This run uses the ASAP7 PDK with modified .lib files. The gates' delay, capacitance and power values were changed, so the results differ from those of the original ASAP7. The other PDK files (.lef, .gds, wire RC) are unchanged.

===== src/rtl/fifo_pkg.sv =====
// Shared FIFO definitions: read-mode constants, pointer-width helper and the
// occupancy-flag bundle. Used by both the single- and dual-clock FIFOs.
package fifo_pkg;

    localparam int FIFO_STD  = 0;
    localparam int FIFO_FWFT = 1;

    // Binary pointer width: index bits plus one wrap bit.
    function automatic int ptr_width(input int depth);
        return $clog2(depth) + 1;
    endfunction

    typedef struct packed {
        logic full;
        logic empty;
        logic almost_full;
        logic almost_empty;
    } fifo_flags_t;

endpackage


===== src/rtl/fifo_mem.sv =====
// DEPTH x DATA_WIDTH flop storage: one synchronous write port and one
// asynchronous read port. Storage is never reset.
module fifo_mem #(
    parameter int DEPTH      = 8,
    parameter int DATA_WIDTH = 8,
    localparam int AW        = $clog2(DEPTH)
) (
    input  logic                  clk,
    input  logic                  we,
    input  logic [AW-1:0]         waddr,
    input  logic [DATA_WIDTH-1:0] wdata,
    input  logic [AW-1:0]         raddr,
    output logic [DATA_WIDTH-1:0] rdata
);

    logic [DATA_WIDTH-1:0] mem [DEPTH];

    always_ff @(posedge clk) begin
        if (we) begin
            mem[waddr] <= wdata;
        end
    end

    assign rdata = mem[raddr];

endmodule


===== src/rtl/sync_fifo.sv =====
// Single-clock FIFO with occupancy count, almost-full/empty thresholds,
// standard or first-word-fall-through reads, flush and sticky error flags.
module sync_fifo
    import fifo_pkg::*;
#(
    parameter int DEPTH      = 8,
    parameter int DATA_WIDTH = 8,
    parameter int AF_LEVEL   = DEPTH - 1,
    parameter int AE_LEVEL   = 1,
    parameter int FWFT       = FIFO_STD
) (
    input  logic                          clk,
    input  logic                          rst,
    input  logic                          flush,
    input  logic                          wr,
    input  logic [DATA_WIDTH-1:0]         wr_data,
    input  logic                          rd,
    output logic [DATA_WIDTH-1:0]         rd_data,
    output logic                          rd_valid,
    output logic                          full,
    output logic                          empty,
    output logic                          almost_full,
    output logic                          almost_empty,
    output logic [ptr_width(DEPTH)-1:0]   count,
    output logic                          overflow,
    output logic                          underflow
);

    localparam int PW = ptr_width(DEPTH);
    localparam int AW = PW - 1;

    logic [PW-1:0]         wr_ptr;
    logic [PW-1:0]         rd_ptr;
    logic [PW-1:0]         count_q;
    logic                  rd_acc;
    logic                  wr_acc;
    logic                  mem_we;
    logic [DATA_WIDTH-1:0] head;
    fifo_flags_t           flags;

    // Flags decode straight from the registered count: no extra latency.
    always_comb begin
        flags              = '0;
        flags.full         = (count_q == PW'(DEPTH));
        flags.empty        = (count_q == '0);
        flags.almost_full  = (count_q >= PW'(AF_LEVEL));
        flags.almost_empty = (count_q <= PW'(AE_LEVEL));
    end

    // A write into a full FIFO is only taken when a read frees a slot.
    always_comb begin
        rd_acc = rd && !flags.empty;
        wr_acc = wr && (!flags.full || rd_acc);
        mem_we = wr_acc && !flush && !rst;
    end

    always_ff @(posedge clk) begin
        if (rst || flush) begin
            wr_ptr  <= '0;
            rd_ptr  <= '0;
            count_q <= '0;
        end else begin
            if (wr_acc) begin
                wr_ptr <= wr_ptr + PW'(1);
            end
            if (rd_acc) begin
                rd_ptr <= rd_ptr + PW'(1);
            end
            case ({wr_acc, rd_acc})
                2'b10:   count_q <= count_q + PW'(1);
                2'b01:   count_q <= count_q - PW'(1);
                default: count_q <= count_q;
            endcase
        end
    end

    // Sticky error flags survive flush; only reset clears them.
    always_ff @(posedge clk) begin
        if (rst) begin
            overflow  <= 1'b0;
            underflow <= 1'b0;
        end else if (!flush) begin
            if (wr && !wr_acc) begin
                overflow <= 1'b1;
            end
            if (rd && !rd_acc) begin
                underflow <= 1'b1;
            end
        end
    end

    fifo_mem #(
        .DEPTH      (DEPTH),
        .DATA_WIDTH (DATA_WIDTH)
    ) u_mem (
        .clk   (clk),
        .we    (mem_we),
        .waddr (wr_ptr[AW-1:0]),
        .wdata (wr_data),
        .raddr (rd_ptr[AW-1:0]),
        .rdata (head)
    );

    generate
        if (FWFT == FIFO_FWFT) begin : g_fwft
            assign rd_data  = head;
            assign rd_valid = !flags.empty;
        end else begin : g_std
            logic [DATA_WIDTH-1:0] rd_data_q;
            logic                  rd_valid_q;

            // rd_data holds its last value; rd_valid pulses once per read.
            always_ff @(posedge clk) begin
                if (rst) begin
                    rd_data_q  <= '0;
                    rd_valid_q <= 1'b0;
                end else if (flush) begin
                    rd_valid_q <= 1'b0;
                end else begin
                    rd_valid_q <= rd_acc;
                    if (rd_acc) begin
                        rd_data_q <= head;
                    end
                end
            end

            assign rd_data  = rd_data_q;
            assign rd_valid = rd_valid_q;
        end
    endgenerate

    assign full         = flags.full;
    assign empty        = flags.empty;
    assign almost_full  = flags.almost_full;
    assign almost_empty = flags.almost_empty;
    assign count        = count_q;

endmodule


===== config.mk =====
export PLATFORM = asap7
export DESIGN_NAME = sync_fifo
export DESIGN_NICKNAME = d
export VERILOG_FILES = /design/src/rtl/fifo_pkg.sv /design/src/rtl/fifo_mem.sv /design/src/rtl/sync_fifo.sv
export SDC_FILE = /design/constraint.sdc
export NUM_CORES = 1
export LEC_CHECK = 0
export ABC_AREA = 1
export BUFFER_PORTS_ARGS = -buffer_cell BUFx2_ASAP7_75t_R
export CORE_MARGIN = 1
export CORE_UTILIZATION = 49
export CORNER = TC
export CTS_BUF_LIST = BUFx4_ASAP7_75t_R
export DETAILED_ROUTE_END_ITERATION = 12
export MAX_ROUTING_LAYER = M5
export PLACE_DENSITY = 0.81
export SLEW_MARGIN = 20
export SYNTH_ARGS = -nofsm -noshare
export SYNTH_HDL_FRONTEND = slang
export SYNTH_HIERARCHICAL = 1
export SYNTH_MINIMUM_KEEP_SIZE = 0
export SYNTH_SLANG_ARGS = --single-unit
export TC_NLDM_LIB_FILES = /design/modified/asap7sc7p5t_AO_RVT_TT_nldm_211120.lib /design/modified/asap7sc7p5t_INVBUF_RVT_TT_nldm_220122.lib /design/modified/asap7sc7p5t_OA_RVT_TT_nldm_211120.lib /design/modified/asap7sc7p5t_SIMPLE_RVT_TT_nldm_211120.lib /design/modified/asap7sc7p5t_SEQ_RVT_TT_nldm_220123.lib

===== constraint.sdc =====
# times in ps, capacitances in fF
create_clock -name clk -period 297 [get_ports clk]
set_input_delay 29.7 -clock clk [delete_from_list [all_inputs] [get_ports clk]]
set_output_delay 29.7 -clock clk [all_outputs]
set_load 5 [all_outputs]

===== asap7_excerpts/config.mk =====
# From asap7/config.mk (excerpt)
# A value set with ?= is a default, which the design's own settings replace.
export DONT_USE_CELLS          = *x1p*_ASAP7* *xp*_ASAP7*
export DONT_USE_CELLS          += SDF* ICG*
export IO_PLACER_H             ?= M4
export IO_PLACER_V             ?= M5
export MIN_ROUTING_LAYER       ?= M2
export MIN_CLK_ROUTING_LAYER   ?= M4
export MAX_ROUTING_LAYER       ?= M7

===== asap7_excerpts/tech.lef =====
# From asap7/lef/asap7_tech_1x_201209.lef (excerpt)
LAYER M2
  TYPE ROUTING ;
  DIRECTION HORIZONTAL ;
  WIDTH 0.018 ;
  PITCH 0.045 0.036 ;
END M2
LAYER M3
  TYPE ROUTING ;
  DIRECTION VERTICAL ;
  PITCH 0.036 ;
  WIDTH 0.018 ;
END M3
LAYER M4
  TYPE ROUTING ;
  DIRECTION HORIZONTAL ;
  PITCH 0.048 ;
  WIDTH 0.024 ;
END M4
LAYER M5
  TYPE ROUTING ;
  DIRECTION VERTICAL ;
  PITCH 0.048 ;
  WIDTH 0.024 ;
END M5
LAYER M6
  TYPE ROUTING ;
  DIRECTION HORIZONTAL ;
  PITCH 0.064 ;
  WIDTH 0.032 ;
END M6
LAYER M7
  TYPE ROUTING ;
  DIRECTION VERTICAL ;
  PITCH 0.064 ;
  WIDTH 0.032 ;
  TYPE ROUTING ;
  DIRECTION VERTICAL ;
END M7
# From asap7/lef/asap7sc7p5t_28_R_1x_220121a.lef (excerpt)
SITE asap7sc7p5t
  CLASS CORE ;
  SIZE 0.054 BY 0.270 ;
END asap7sc7p5t

===== asap7_excerpts/setRC.tcl =====
# From asap7/setRC.tcl (excerpt)
# kohm/um and fF/um, for estimates until the routed wires are extracted.
set_layer_rc -layer M2 -resistance 4.62311E-02 -capacitance 1.84542E-01
set_layer_rc -layer M3 -resistance 3.63251E-02 -capacitance 1.53955E-01
set_layer_rc -layer M4 -resistance 2.03083E-02 -capacitance 1.89434E-01
set_layer_rc -layer M5 -resistance 1.93005E-02 -capacitance 1.71593E-01
set_layer_rc -layer M6 -resistance 1.18619E-02 -capacitance 1.76146E-01
set_layer_rc -layer M7 -resistance 1.25311E-02 -capacitance 1.47030E-01
set_wire_rc -signal -resistance 3.23151E-02 -capacitance 1.73323E-01
set_wire_rc -clock -resistance 5.13971E-02 -capacitance 1.44549E-01

===== asap7_excerpts/modified/cells.lib =====
/* modified .lib: these are not the original PDK's values */
/* An excerpt, not the whole library; the values are the modified ones that the flow read. It holds,
   for a selection of cell families, the type with the most instances after synthesis of run 1. It
   also covers part of the worst setup path after synthesis of run 1. Delay tables are given for
   some arcs of that path, cut to the rows and columns near its slews and loads. Where several
   tables fit an arc's edges, the slowest sets its delay; tables that set no delay on this path are
   left out. The other tables are samples, cut to their first index points. All files have the units
   and conditions of the first. Everything else is left out. */
/* /design/modified/asap7sc7p5t_AO_RVT_TT_nldm_211120.lib (modified) */
library (asap7sc7p5t_AO_RVT_TT_nldm_211120) {
  delay_model : table_lookup;
  capacitive_load_unit (1,ff);
  leakage_power_unit : "1pW";
  time_unit : "1ps";
  voltage_unit : "1V";
  nom_voltage : 0.7;
  lu_table_template (delay_template_7x7_x1) {
    variable_1 : input_net_transition;
    variable_2 : total_output_net_capacitance;
  }
  cell (AOI21x1_ASAP7_75t_R) {
    area : 0.11664;
    leakage_power () {
      value : 159.968;
    }
    pin (Y) {
      direction : output;
      function : "(!A1 * !B) + (!A2 * !B)";
      timing () {
        related_pin : "A1";
        timing_sense : negative_unate;
        timing_type : combinational;
        cell_rise (delay_template_7x7_x1) {
          index_1 ("5, 10, 20");
          index_2 ("0.36, 0.72");
          values ( \
            "11.6781, 13.862", \
            "13.4606, 15.6238", \
            "16.1203, 18.7244" \
          );
        }
      }
    }
    pin (A1) {
      direction : input;
      capacitance : 0.967892;
    }
    pin (A2) {
      direction : input;
      capacitance : 0.838061;
    }
    pin (B) {
      direction : input;
      capacitance : 0.986902;
    }
  }
}
/* /design/modified/asap7sc7p5t_INVBUF_RVT_TT_nldm_220122.lib (modified) */
library (asap7sc7p5t_INVBUF_RVT_TT_nldm_211120) {
  lu_table_template (delay_template_7x7_x1) {
    variable_1 : input_net_transition;
    variable_2 : total_output_net_capacitance;
  }
  cell (BUFx12f_ASAP7_75t_R) {
    area : 0.26244;
    leakage_power () {
      value : 703.949;
    }
    pin (Y) {
      direction : output;
      function : "A";
    }
    pin (A) {
      direction : input;
      capacitance : 1.80402;
    }
  }
  cell (BUFx6f_ASAP7_75t_R) {
    area : 0.1458;
    pin (Y) {
      direction : output;
      function : "A";
      timing () {
        related_pin : "A";
        timing_sense : positive_unate;
        timing_type : combinational;
        cell_rise (delay_template_7x7_x1) {
          index_1 ("5, 10, 20");
          index_2 ("2.88, 5.76");
          values ( \
            "21.4458, 24.9812", \
            "23.9731, 27.5011", \
            "28.7992, 32.313" \
          );
        }
      }
    }
    pin (A) {
      direction : input;
      capacitance : 0.92621;
    }
  }
  cell (INVx1_ASAP7_75t_R) {
    area : 0.04374;
    leakage_power () {
      value : 69.576;
    }
    pin (Y) {
      direction : output;
      function : "!A";
    }
    pin (A) {
      direction : input;
      capacitance : 0.502142;
    }
  }
  cell (INVx3_ASAP7_75t_R) {
    area : 0.0729;
    pin (Y) {
      direction : output;
      function : "!A";
      timing () {
        related_pin : "A";
        timing_sense : negative_unate;
        timing_type : combinational;
        cell_fall (delay_template_7x7_x1) {
          index_1 ("10, 20, 40, 80");
          index_2 ("1.44, 2.88, 5.76, 11.52");
          values ( \
            "5.91617, 7.67798, 10.5649, 16.3589", \
            "7.71518, 10.1088, 13.7727, 19.7255", \
            "10.0295, 13.3603, 18.3909, 25.9057", \
            "12.9513, 17.5948, 24.5924, 34.9831" \
          );
        }
      }
    }
    pin (A) {
      direction : input;
      capacitance : 1.43116;
    }
  }
}
/* /design/modified/asap7sc7p5t_OA_RVT_TT_nldm_211120.lib (modified) */
library (asap7sc7p5t_OA_RVT_TT_nldm_211120) {
  lu_table_template (delay_template_7x7_x1) {
    variable_1 : input_net_transition;
    variable_2 : total_output_net_capacitance;
  }
  cell (OAI21x1_ASAP7_75t_R) {
    area : 0.11664;
    leakage_power () {
      value : 184.912;
    }
    pin (Y) {
      direction : output;
      function : "(!A1 * !A2) + (!B)";
      timing () {
        related_pin : "B";
        timing_sense : negative_unate;
        timing_type : combinational;
        when : "(!A1 * A2)";
        cell_rise (delay_template_7x7_x1) {
          index_1 ("10, 20");
          index_2 ("0.72, 1.44");
          values ( \
            "10.7196, 13.0078", \
            "14.1852, 17.3099" \
          );
        }
      }
    }
    pin (A1) {
      direction : input;
      capacitance : 0.956664;
    }
    pin (A2) {
      direction : input;
      capacitance : 0.819147;
    }
    pin (B) {
      direction : input;
      capacitance : 1.07559;
    }
  }
}
/* /design/modified/asap7sc7p5t_SIMPLE_RVT_TT_nldm_211120.lib (modified) */
library (asap7sc7p5t_SIMPLE_RVT_TT_nldm_211120) {
  lu_table_template (delay_template_7x7_x1) {
    variable_1 : input_net_transition;
    variable_2 : total_output_net_capacitance;
  }
  power_lut_template (power_template_7x7_x1) {
    variable_1 : input_transition_time;
    variable_2 : total_output_net_capacitance;
  }
  cell (AND2x2_ASAP7_75t_R) {
    area : 0.08748;
    leakage_power () {
      value : 101.854;
    }
    pin (Y) {
      direction : output;
      function : "(A * B)";
      timing () {
        related_pin : "B";
        timing_sense : positive_unate;
        timing_type : combinational;
        cell_rise (delay_template_7x7_x1) {
          index_1 ("40, 80, 160");
          index_2 ("1.44, 2.88");
          values ( \
            "28.31, 31.8663", \
            "34.8475, 38.4426", \
            "43.4421, 47.2349" \
          );
        }
      }
    }
    pin (A) {
      direction : input;
      capacitance : 0.420494;
    }
    pin (B) {
      direction : input;
      capacitance : 0.4579;
    }
  }
  cell (NAND2x1_ASAP7_75t_R) {
    area : 0.08748;
    leakage_power () {
      value : 72.076;
    }
    pin (Y) {
      direction : output;
      function : "(!A) + (!B)";
      timing () {
        related_pin : "B";
        timing_sense : negative_unate;
        timing_type : combinational;
        cell_rise (delay_template_7x7_x1) {
          index_1 ("10, 20, 40");
          index_2 ("1.44, 2.88, 5.76");
          values ( \
            "13.6953, 19.804, 31.8159", \
            "17.4511, 23.5576, 35.5164", \
            "23.4128, 31.0816, 43.4888" \
          );
        }
      }
      internal_power () {
        related_pin : "B";
        rise_power (power_template_7x7_x1) {
          index_1 ("5, 10, 20");
          index_2 ("0.72, 1.44, 2.88");
          values ( \
            "0.205529, 0.213704, 0.220326", \
            "0.197443, 0.203849, 0.211258", \
            "0.189444, 0.194318, 0.201701" \
          );
        }
      }
    }
    pin (A) {
      direction : input;
      capacitance : 0.693128;
    }
    pin (B) {
      direction : input;
      capacitance : 0.693232;
    }
  }
  cell (NOR2x1_ASAP7_75t_R) {
    area : 0.08748;
    leakage_power () {
      value : 73.8565;
    }
    pin (Y) {
      direction : output;
      function : "(!A * !B)";
      internal_power () {
        related_pin : "B";
        rise_power (power_template_7x7_x1) {
          index_1 ("5, 10, 20");
          index_2 ("0.72, 1.44");
          values ( \
            "0.278259, 0.283712", \
            "0.269437, 0.277828", \
            "0.26338, 0.267851" \
          );
        }
      }
    }
    pin (A) {
      direction : input;
      capacitance : 0.781061;
    }
    pin (B) {
      direction : input;
      capacitance : 0.7934;
    }
  }
  cell (NOR2x2_ASAP7_75t_R) {
    area : 0.1458;
    pin (Y) {
      direction : output;
      function : "(!A * !B)";
      timing () {
        related_pin : "A";
        timing_sense : negative_unate;
        timing_type : combinational;
        cell_rise (delay_template_7x7_x1) {
          index_1 ("10, 20");
          index_2 ("5.76, 11.52");
          values ( \
            "18.7744, 29.6073", \
            "21.4248, 32.3003" \
          );
        }
      }
    }
    pin (A) {
      direction : input;
      capacitance : 1.50602;
    }
    pin (B) {
      direction : input;
      capacitance : 1.59965;
    }
  }
  cell (OR2x6_ASAP7_75t_R) {
    area : 0.17496;
    leakage_power () {
      value : 408.906;
    }
    pin (Y) {
      direction : output;
      function : "(A) + (B)";
      timing () {
        related_pin : "A";
        timing_sense : positive_unate;
        timing_type : combinational;
        cell_rise (delay_template_7x7_x1) {
          index_1 ("5, 10, 20");
          index_2 ("2.88, 5.76, 11.52");
          values ( \
            "18.2506, 20.8036, 25.1229", \
            "19.8186, 22.3669, 26.6787", \
            "23.1709, 25.6964, 29.9711" \
          );
        }
      }
    }
    pin (A) {
      direction : input;
      capacitance : 0.894749;
    }
    pin (B) {
      direction : input;
      capacitance : 0.88257;
    }
  }
  cell (XOR2x2_ASAP7_75t_R) {
    area : 0.16038;
    leakage_power () {
      value : 215.365;
    }
    pin (Y) {
      direction : output;
      function : "(A * !B) + (!A * B)";
      timing () {
        related_pin : "A";
        timing_sense : positive_unate;
        timing_type : combinational;
        when : "!B";
        cell_rise (delay_template_7x7_x1) {
          index_1 ("5, 10");
          index_2 ("1.44, 2.88, 5.76");
          values ( \
            "20.8296, 24.3622, 30.4165", \
            "21.9204, 25.4506, 31.5048" \
          );
        }
      }
    }
    pin (A) {
      direction : input;
      capacitance : 0.856378;
    }
    pin (B) {
      direction : input;
      capacitance : 0.903989;
    }
  }
}
/* /design/modified/asap7sc7p5t_SEQ_RVT_TT_nldm_220123.lib (modified) */
library (asap7sc7p5t_SEQ_RVT_TT_nldm_220123) {
  lu_table_template (delay_template_7x7) {
    variable_1 : input_net_transition;
    variable_2 : total_output_net_capacitance;
  }
  power_lut_template (passive_power_template_7x1) {
    variable_1 : input_transition_time;
  }
  cell (DFFHQNx1_ASAP7_75t_R) {
    area : 0.2916;
    leakage_power () {
      value : 310.145;
    }
    pin (QN) {
      direction : output;
      function : "IQN";
      timing () {
        related_pin : "CLK";
        timing_sense : non_unate;
        timing_type : rising_edge;
        cell_rise (delay_template_7x7) {
          index_1 ("5, 10");
          index_2 ("0.72, 1.44");
          values ( \
            "44.0725, 48.653", \
            "45.6946, 50.2803" \
          );
        }
      }
    }
    pin (CLK) {
      direction : input;
      capacitance : 0.450999;
      internal_power () {
        when : "(!D * !QN)";
        fall_power (passive_power_template_7x1) {
          index_1 ("5, 10, 20");
          values ( \
            "0.682866, 0.678782, 0.671762" \
          );
        }
      }
    }
    pin (D) {
      direction : input;
      capacitance : 0.530881;
    }
    ff (IQN,IQNN) {
      clocked_on : "CLK";
      next_state : "!D";
    }
  }
}

# results with the modified .lib
## Use of the excerpt's cells after synthesis of run 1

Cells by type:

| library cell | count | area of all instances (sq um) |
|---|---|---|
| NOR2x1 | 116 | 10.148 |
| NAND2x1 | 98 | 8.573 |
| DFFHQNx1 | 85 | 24.786 |
| INVx1 | 69 | 3.018 |
| OAI21x1 | 58 | 6.765 |
| AOI21x1 | 19 | 2.216 |
| NOR2x2 | 16 | 2.333 |
| AND2x2 | 10 | 0.875 |
| BUFx12f | 7 | 1.837 |
| BUFx6f | 7 | 1.021 |
| XOR2x2 | 4 | 0.642 |
| INVx3 | 3 | 0.219 |
| OR2x6 | 1 | 0.175 |
| types not in the excerpt (12) | 81 | 11.125 |
| all cells | 574 | 73.731 |

## Cell delays on the worst setup path before layout of run 1

No wires, ideal clock.

| launch | value |
|---|---|
| kind | reg-to-reg |
| clock arrival at the launching flip-flop | 0.0 ps |

Arcs:

| library cell | timing arc | edge in and out | input slew (ps) | fanout | output load (fF) | cell delay (ps) | arrival at the output (ps) |
|---|---|---|---|---|---|---|---|
| DFFHQNx1 | CLK->QN | rise->rise | 0.0 | 1 | 0.93 | 43.8 | 43.8 |
| BUFx6f | A->Y | rise->rise | 18.7 | 5 | 4.87 | 30.6 | 74.3 |
| INVx2 | A->Y | rise->fall | 17.0 | 3 | 6.18 | 16.3 | 90.6 |
| NAND2x1 | B->Y | fall->rise | 21.5 | 2 | 1.82 | 19.5 | 110.2 |
| NOR3x1 | A->Y | rise->fall | 24.4 | 3 | 2.30 | 19.6 | 129.7 |
| NOR2x1 | B->Y | fall->rise | 29.5 | 9 | 6.81 | 38.5 | 168.3 |
| AND2x2 | B->Y | rise->rise | 61.4 | 3 | 2.79 | 35.2 | 203.4 |
| INVx2 | A->Y | rise->fall | 18.3 | 1 | 1.59 | 8.8 | 212.2 |
| NOR2x2 | B->Y | fall->rise | 9.1 | 2 | 2.86 | 12.0 | 224.2 |
| INVx3 | A->Y | rise->fall | 21.6 | 3 | 4.69 | 12.7 | 237.0 |
| NOR2x2 | A->Y | fall->rise | 14.2 | 7 | 5.96 | 20.3 | 257.2 |
| BUFx12f | A->Y | rise->rise | 29.3 | 10 | 9.41 | 35.2 | 292.4 |
| NAND2x2 | B->Y | rise->fall | 18.7 | 1 | 1.08 | 9.8 | 302.2 |
| OAI21x1 | B->Y | fall->rise | 10.8 | 1 | 0.53 | 10.4 | 312.6 |

| end of the path | value |
|---|---|
| data arrival time | 312.6 ps |
| required time | 277.6 ps |
| setup slack | -34.9 ps |

# results with the modified .lib
==> results of run 1 <==
[cell type report]
| type | count | area (um2) |
|---|---|---|
| Multi-Input combinational cell | 390 | 42.06 |
| Fill cell | 733 | 68.04 |
| Inverter | 76 | 3.587 |
| Clock buffer | 10 | 1.021 |
| Sequential cell | 85 | 24.80 |
| Timing Repair Buffer | 66 | 5.701 |
| Tap cell | 90 | 2.624 |
| Clock inverter | 6 | 0.4374 |
[path summary, 6_finish.rpt]
kind	from	endpoint	slack, ps
setup / recovery	count[1]	full	4
hold / removal	rst	rd_data[2]	7
setup reg to reg	count[1]	u_mem/mem[4][6]	7
hold reg to reg	u_mem/mem[4][1]	u_mem/mem[4][1]	52
[stage by stage]
stage	setup slack (ps)	util [%]	setup TNS [ps]	total power, mW	area [um2]
floorplan	-2.588	-	-18.96	0.6293	74.10
global placement	22.58	50.74	0	0.6414	75.23
detailed placement	16.52	50.74	0	0.6440	75.23
CTS	-3.895	52.98	-6.177	0.8363	78.56
global route	-10.02	54.11	-35.47	0.8579	80.23
finish	3.692	54.11	0	0.8367	80.23
[per-layer routing]
metal	vias to the layer above	part of all wire, %	global-route usage (%)	wire, um
M1	1852	-	-	-
M2	2344	39	14.65	472
M3	109	54	15.24	648
M4	35	3.7	1.434	45
M5	0	3.5	3.049	42
M6	0	0	-	0
M7	-	0	-	0
[timing repair]
item	CTS	global route
gates cloned	1	6
endpoints found under the hold margin	76	3
gates resized for setup	10	16
pin swaps	3	8
setup endpoints to repair	3	43
setup buffers	4	3
hold buffers	15	3
[critical path, cell delays in order (launching register included)]
cell	delay [ps]
DFFHQNx1	60
BUFx6f	33
NAND2x2	21
NOR2x1	20
BUFx6f	34
[sequential cells by signal (all words and copies together), names as in the netlist]
signal / count
u_mem/mem: 64
rd_data: 8
wr_ptr: 3
count: 4
underflow: 1
rd_ptr: 3
overflow: 1
rd_valid: 1
[Yosys cell counts (2+ instances only)]
library cell,n
AND2x2,10
AND3x1,6
AOI21x1,19
BUFx12f,7
BUFx16f,2
BUFx2,4
BUFx3,3
BUFx4f,6
BUFx6f,7
DFFHQNx1,85
INVx1,69
INVx2,4
INVx3,3
NAND2x1,98
NAND2x2,19
NAND3x1,3
NOR2x1,116
NOR2x2,16
NOR3x1,30
OA21x2,2
OAI21x1,58
XOR2x2,4
[power groups by stage]
| stage | logic [mW] | registers [mW] | clock network, mW |
|---|---|---|---|
| floorplan | 0.146 | 0.484 | 0 |
| global placement | 0.155 | 0.486 | 0 |
| detailed placement | 0.157 | 0.487 | 0 |
| CTS | 0.167 | 0.469 | 0.201 |
| global route | 0.177 | 0.470 | 0.210 |
| finish | 0.169 | 0.469 | 0.199 |
[cells by family (layout without fill, tap and decap cells)]
kind of cell	after synthesis	after routing	share of synthesized area (%)
and+or+nand+nor	299	306	41.63
buffers and inverters	106	158	11.31
DFF	85	85	33.62
AOI/OAI and AO/OA	80	80	12.58
xor gates and xnor gates	4	4	0.8701
==> impl_metrics.json, run 1 <==
{
  "outcome": "finished clean",
  "startpoint_type": "flop",
  "tightest_slew_ps": 93.24,
  "p_int_mw": 0.6245,
  "clockBufferDepth": 2,
  "final_nets": 641,
  "critPathArrivalTime_ps": 264,
  "clock_power_share_pct": 23.8,
  "die_area_um2": 203.5,
  "first_pass_iters": 3,
  "layout-drive-gt1-share_pct": 24.80,
  "die_w_um": 14.27,
  "slew_headroom_pct": 70.86,
  "fmax_mhz": 3409,
  "port_buffers": 31,
  "yosysSeqAreaShare_pct": 33.62,
  "drv_cap": 0,
  "insertion_delay_ps": 96,
  "finalMaxSlewViolations": 0,
  "switching_share_pct": 25.36,
  "pwr-share-seq_pct": 56.0,
  "path_clk_slew_ps": 35,
  "synth_flop_cell": "DFFHQNx1",
  "power.density_nw_per_um2": 10430,
  "cts_root_buffer": "BUFx4",
  "start_util_pct": 49.72,
  "cts_tree": "done",
  "final_common_cell": "NOR2x1",
  "hold_viol_final": 0,
  "setup_viol": 0,
  "antenna_left": 0,
  "gp_congestion": 0.5433,
  "timing.hold.worst_path_depth": 5,
  "fp.dieH_um": 14.27,
  "yosysTopAreaCellShare_pct": 33.62,
  "vias_per_cell": 6.003,
  "layout.cells.non_filler": 723,
  "overflow": 0,
  "synth_cell_type_count": 25,
  "vdd.ir_drop.worst_mv": 3.250,
  "crit_type": "flop to primary output",
  "clock_skew_ps": 6.430,
  "dp.cells": 675,
  "async_flop_share_pct": 0,
  "row_count": 45,
  "comb_power_share_pct": 20.2,
  "core-area_um2": 148.3,
  "grt_pass1_wl_um": 1884,
  "first_global_vias": 4188,
  "final_cell_mix": "NOR2x1, NAND2x1, DFFHQNx1",
  "required_ps": 267,
  "clock-sinks": 85,
  "p_leak_nw": 77.87,
  "period_needed_ps": 293.3,
  "end_kind": "primary output",
  "grt_max_degree": 24,
  "dr.first_iter.drc_count": 54,
  "r2r.worst_path.cells": 11,
  "ys_ff_latch": 85,
  "htreeDepth": 3,
  "hold_ws_ps": 6.853,
  "rsz0062_at_grt": "true",
  "wl_per_cell_um": 1.672,
  "hold_path.class": "input pin to flop",
  "area_growth_pct": 8.819,
  "n_antenna_cell": 0,
  "ys_warn_count": 33,
  "syn_avg_cell_area_um2": 0.1285,
  "cts_buffers": 9,
  "netlist_top_cells_area": "DFFHQNx1, NOR2x1, NAND2x1, OAI21x1, NOR3x1",
  "dp_hpwl_um": 845.9,
  "num_io_pins": 32,
  "path_max_fanout": 6,
  "route.detailed.drc": 0,
  "synth_nets": 587,
  "synth_cells": 574,
  "gr-usage-all-layers_pct": 9.230,
  "p_switching_mw": 0.2122,
  "vias": 4340,
  "fin_crit_sh_pct": 98.76,
  "yosys.area.top_type": "DFFHQNx1",
  "drt_wl_total_um": 1209,
  "netlist_area_um2": 73.73
}
No activity file was read; power rests on OpenSTA's default activity.
==> inputs of run 2 (changes only) <==
Settings changed: RECOVER_POWER set to 25.
Clock period 297 ps to 255 ps, I/O delays scaled along.
# results with the modified .lib
==> run 2 against run 1 <==
Compared with the run above: the run now ends with negative setup slack unresolved; final cell count increased by 4.7%; clock power up 25%; sequential share of layout area down 3.2 points; die area is the same; power rose by 24%; hold slack better by 0.60 ps; routed wire length grew 19%; via count increased by 8.8%; sequential cell count did not move; register-to-register slack worse by 46 ps; critical path type unchanged; critical endpoint unchanged; highest routed layer unchanged.
==> impl_metrics.json, run 2 (synthesis gave the netlist of run 1 again) <==
{
  "outcome": "finished with violations",
  "violations": "negative setup slack",
  "vdd.ir_drop.worst_mv": 3.512,
  "port_buffers": 31,
  "antenna_left": 0,
  "area_growth_pct": 21.51,
  "grt_pass1_wl_um": 2236,
  "path_max_fanout": 2,
  "fp.dieH_um": 14.27,
  "die_area_um2": 203.5,
  "htreeDepth": 3,
  "p_total_mw": 1.036,
  "clock-sinks": 85,
  "row_count": 45,
  "largest_register": "u_mem/mem",
  "cpPeakStageDelay_ps": 60,
  "drt_wl_total_um": 1443,
  "tightest_slew_ps": 104.4,
  "p_leak_nw": 93.13,
  "dp.cells": 687,
  "vias_per_cell": 6.239,
  "route.detailed.drc": 0,
  "wl_per_cell_um": 1.906,
  "rsz0062_at_grt": "true",
  "clock_skew_ps": 6.845,
  "crit_top_cell": "BUFx6f",
  "largest_register_ffs": 64,
  "start_util_pct": 49.72,
  "critPathArrivalTime_ps": 275,
  "crit_chain": "BUFx3 -> NAND2x2 -> BUFx6f -> NOR2x2 -> BUFx6f",
  "final_nets": 675,
  "fin_crit_sh_pct": 118.0,
  "wl_m2_um": 597,
  "wl_m3_um": 725,
  "clockBufferDepth": 2,
  "finalMaxSlewViolations": 0,
  "crit_type": "flop to primary output",
  "critPathSlowestCell": "DFFHQNx1",
  "setup_viol": 84,
  "path_clk_slew_ps": 41,
  "grt_max_degree": 17,
  "final_util_pct": 60.42,
  "hold_viol_final": 0,
  "end_kind": "primary output",
  "path_buf_inv": 3,
  "die_w_um": 14.27,
  "dp_hpwl_um": 890.9,
  "overflow": 0,
  "gp_congestion": 0.5804,
  "final_common_cell": "NOR2x1",
  "period_needed_ps": 301.0,
  "core-area_um2": 148.3,
  "hold_path.class": "input pin to flop",
  "cts_buffers": 9,
  "dr.first_iter.drc_count": 66,
  "fin_setup_tns_ps": -2381,
  "insertion_delay_ps": 95,
  "layout_setup_ws_ps": -45.95,
  "layout-drive-gt1-share_pct": 36.88,
  "num_io_pins": 32,
  "startpoint_type": "flop",
  "crit_family": "buffers and inverters",
  "cts_tree": "done",
  "first_pass_iters": 4,
  "power.density_nw_per_um2": 11560,
  "cts_root_buffer": "BUFx4",
  "final_cell_mix": "NOR2x1, DFFHQNx1, INVx1",
  "vias": 4723,
  "required_ps": 230,
  "slew_headroom_pct": 67.38,
  "n_antenna_cell": 0,
  "drv_cap": 0,
  "dr_wl_m4_um": 97,
  "gr-usage-all-layers_pct": 11.07,
  "fmax_mhz": 3323,
  "first_global_vias": 4536,
  "layout.cells.non_filler": 757
}
run 2: cell types whose count changed in the layout (fill, tap and decap cells not counted), sizes merged:
cell     before  now
BUF          76  107
CKINVDC       0    2
AND3          6    7
INV          82   81
NAND2       118  119
run 2: layer usage:
layer | global-route usage, % | vias up | part of all wire [%]
M7 | - | - | 0
M6 | - | 0 | 0
M5 | 2.033 | 0 | 1.5
M4 | 1.778 | 23 | 6.7
M3 | 17.52 | 201 | 50
M2 | 19.85 | 2576 | 41
M1 | - | 1923 | -
run 2: cell type report:
class                   count  area [um2]
flip-flops and latches     85       24.79
clock inverters             7       1.064
fillers                   656       58.68
repair buffers             98       10.69
clock buffers               9      0.9185
well taps                  90       2.624
inverters                  76       3.849
multi-input cells         392       45.66
run 2: repair_timing:
item | CTS | global route
hold buffers | 17 | 1
resized for setup | 90 | 50
setup endpoints to repair | 63 | 84
pin swaps | 22 | 52
gates cloned | 11 | 2
setup buffers | 10 | 16
endpoints found under the hold margin | 81 | 1
run 2: metrics by stage:
stage / instance area, um2 / setup WS (ps) / hold slack [ps]
floorplan: 74.43 / -44.59 / 37.39
global placement: 76.53 / -4.589 / 52.13
detailed placement: 76.53 / -8.633 / 52.52
CTS: 85.15 / -46.01 / 0.8733
global route: 89.59 / -59.56 / 2.829
finish: 89.59 / -45.95 / 7.451
run 2: path summary, 6_finish.rpt:
| path | slack, ps | cells past startpoint | to | startpoint |
|---|---|---|---|---|
| setup reg to reg | -39 | 11 | u_mem/mem[2][7] | count[2] |
| hold / removal | 7 | 4 | u_mem/mem[1][5] | wr_data[5] |
| setup / recovery | -46 | 5 | full | count[2] |
| hold reg to reg | 51 | 1 | u_mem/mem[2][1] | u_mem/mem[2][1] |
run 2: worst min-delay path, cell delays in order:
cell and delay (ps):
BUFx2 21, BUFx2 51, NOR2x2 15, NOR2x1 8
run 2: power by group:
part | leakage [nW] | switching [mW] | internal, mW
combinational | 66.0 | 0.115 | 0.127
clock | 2.06 | 0.143 | 0.106
sequential | 25.1 | 0.0192 | 0.525
total | 93.1 | 0.278 | 0.758
==> inputs of run 3 (changes only) <==
Settings changed: CORE_UTILIZATION 49 to 45, PLACE_DENSITY 0.81 to 0.76, RECOVER_POWER 25 to 50.
# results with the modified .lib
==> run 3 against run 2 <==
Compared with the run above: the run still ends with negative setup slack unresolved; final cell count grew 0.92%; count of clock-buffer cells in the layout grew 2; sequential power is essentially flat; hold slack gained 0.30 ps; routed wire length shrank 3.9%; power shrank 1.1%; register-to-register slack lost 4 ps; combinational power is essentially flat; non-clock buffer count grew 4; clock power shrank 5%; critical endpoint is now almost_empty.
==> impl_metrics.json, run 3 (synthesis gave the netlist of run 1 again) <==
{
  "end_kind": "primary output",
  "p_int_mw": 0.7646,
  "grt_pass1_wl_um": 2195,
  "power.density_nw_per_um2": 11410,
  "final_util_pct": 55.52,
  "die_w_um": 14.80,
  "wl_m3_um": 747,
  "layout-drive-gt1-share_pct": 36.87,
  "gr-usage-all-layers_pct": 10.57,
  "final_cell_mix": "NOR2x1, DFFHQNx1, INVx1",
  "switching_share_pct": 25.35,
  "route.detailed.drc": 0,
  "hold_viol_final": 0,
  "violations": "negative setup slack",
  "final_common_cell": "NOR2x1",
  "first_global_vias": 4520,
  "fmax_mhz": 3292,
  "clockBufferDepth": 2,
  "final_nets": 679,
  "area_growth_pct": 21.77,
  "clock_skew_ps": 6.049,
  "finalMaxSlewViolations": 0,
  "largest_register": "u_mem/mem",
  "path_clk_slew_ps": 36,
  "htreeDepth": 3,
  "regArea_um2": 24.79,
  "largest_register_ffs": 64,
  "multi_input_area_um2": 45.62,
  "crit_chain": "BUFx3 -> NAND2x2 -> BUFx6f -> NOR2x2 -> BUFx6f",
  "first_pass_iters": 5,
  "crit_top_cell": "BUFx6f",
  "crit_type": "flop to primary output",
  "startpoint_type": "flop",
  "gp_congestion": 0.5668,
  "cts_root_buffer": "BUFx4",
  "antenna_left": 0,
  "insertion_delay_ps": 95,
  "dp_hpwl_um": 851.7,
  "wl_per_cell_um": 1.815,
  "core-area_um2": 161.7,
  "overflow": 0,
  "cts_tree": "done",
  "period_needed_ps": 303.7,
  "dr.first_iter.drc_count": 28,
  "fp.dieH_um": 14.80,
  "wl_m2_um": 528,
  "clock_power_share_pct": 23.0,
  "top_layer": "M5",
  "tightest_slew_ps": 92.96,
  "critPathSlowestCell": "DFFHQNx1",
  "dp_slack_ps": -9.792,
  "hold_path.class": "input pin to flop",
  "p_switching_mw": 0.2597,
  "fin_crit_sh_pct": 119.1,
  "pwr-share-seq_pct": 53.2,
  "setup_viol": 80,
  "die_area_um2": 219.0,
  "dr_wl_m4_um": 66,
  "slew_headroom_pct": 70.95,
  "vdd.ir_drop.worst_mv": 3.553,
  "grt_max_degree": 15,
  "drt_wl_total_um": 1387,
  "cts_buffers": 9,
  "clock-sinks": 85,
  "num_io_pins": 32,
  "row_count": 47,
  "drv_cap": 0,
  "start_util_pct": 45.59,
  "required_ps": 230,
  "n_antenna_cell": 0,
  "comb_power_share_pct": 23.8,
  "port_buffers": 31,
  "rsz0062_at_grt": "true",
  "critPathArrivalTime_ps": 278,
  "nFillCells": 734,
  "p_leak_nw": 93.89,
  "cpPeakStageDelay_ps": 62,
  "layout_setup_ws_ps": -48.73,
  "outcome": "finished with violations",
  "path_max_fanout": 3,
  "vias": 4681,
  "vias_per_cell": 6.127
}
-- run 3: cell count changes in the layout (fill, tap and decap cells not counted), moves of 2 or more --
cell     previous run  this run
NAND2x2            62        60
NAND2x1            57        59
BUFx12f             7         9
BUFx4               9        11
BUFx2              41        43
-- run 3: worst paths after layout --
check                           slack (ps)  cells after the start               to       startpoint
worst max-delay path                   -49                      5     almost_empty         count[2]
worst min-delay path                     8                      4  u_mem/mem[1][5]       wr_data[5]
worst max register to register         -44                     11  u_mem/mem[4][1]         count[1]
worst min register to register          51                      1  u_mem/mem[2][2]  u_mem/mem[2][2]
-- run 3: per-layer routing --
| layer | GRT usage, % | vias up |
|---|---|---|
| M4 | 1.384 | 47 |
| M1 | - | 1929 |
| M2 | 17.49 | 2560 |
| M7 | - | - |
| M5 | 2.882 | 0 |
| M6 | - | 0 |
| M3 | 17.47 | 145 |
-- run 3: power by group through the flow --
stage | Combinational [mW] | Clock, mW | Sequential (mW)
after CTS | 0.234 | 0.239 | 0.544
after floorplan | 0.170 | 0 | 0.563
after global routing | 0.254 | 0.251 | 0.546
final | 0.244 | 0.236 | 0.545
after global placement | 0.193 | 0 | 0.565
after detailed placement | 0.195 | 0 | 0.566
-- run 3: critical path, delay by kind of cell (launching register included) --
| family | cells | cell delay, ps |
|---|---|---|
| buffers and inverters | 3 | 96 |
| flip-flops | 1 | 62 |
| AND/OR/NAND/NOR | 2 | 26 |
-- run 3: final cells by class --
class | count | area share (%)
multi-input combinational | 392 | 50.81
sequential | 85 | 27.61
timing repair buffer | 102 | 12.59
inverter | 76 | 4.287
tap | 94 | 3.053
clock buffer | 11 | 1.250
clock inverter | 4 | 0.4060
-- run 3: through the flow --
| step | hold slack, ps | TNS (ps) | instances | cell area (um2) | total power, mW |
|---|---|---|---|---|---|
| 6_report | 7.755 | -2581 | 764 | 89.78 | 1.024 |
| 5_1_grt | 0.7444 | -3253 | 764 | 89.78 | 1.051 |
| 4_1_cts | 2.188 | -1790 | 757 | 87.35 | 1.018 |
| 3_5_place_dp | 52.70 | -201.6 | 696 | 77.20 | 0.7609 |
| 3_3_place_gp | 52.09 | -51.05 | 696 | 77.20 | 0.7578 |
| 2_1_floorplan | 37.39 | -2162 | 574 | 74.43 | 0.7335 |
-- run 3: repair_timing --
| item | 4_1_cts | 5_1_grt |
|---|---|---|
| hold endpoints to repair | 79 | 0 |
| hold buffers | 19 | 0 |
| pin swaps | 34 | 43 |
| gates resized for setup | 110 | 36 |
| cloned | 11 | 2 |
| setup endpoints to repair | 66 | 88 |
| setup buffers | 18 | 9 |
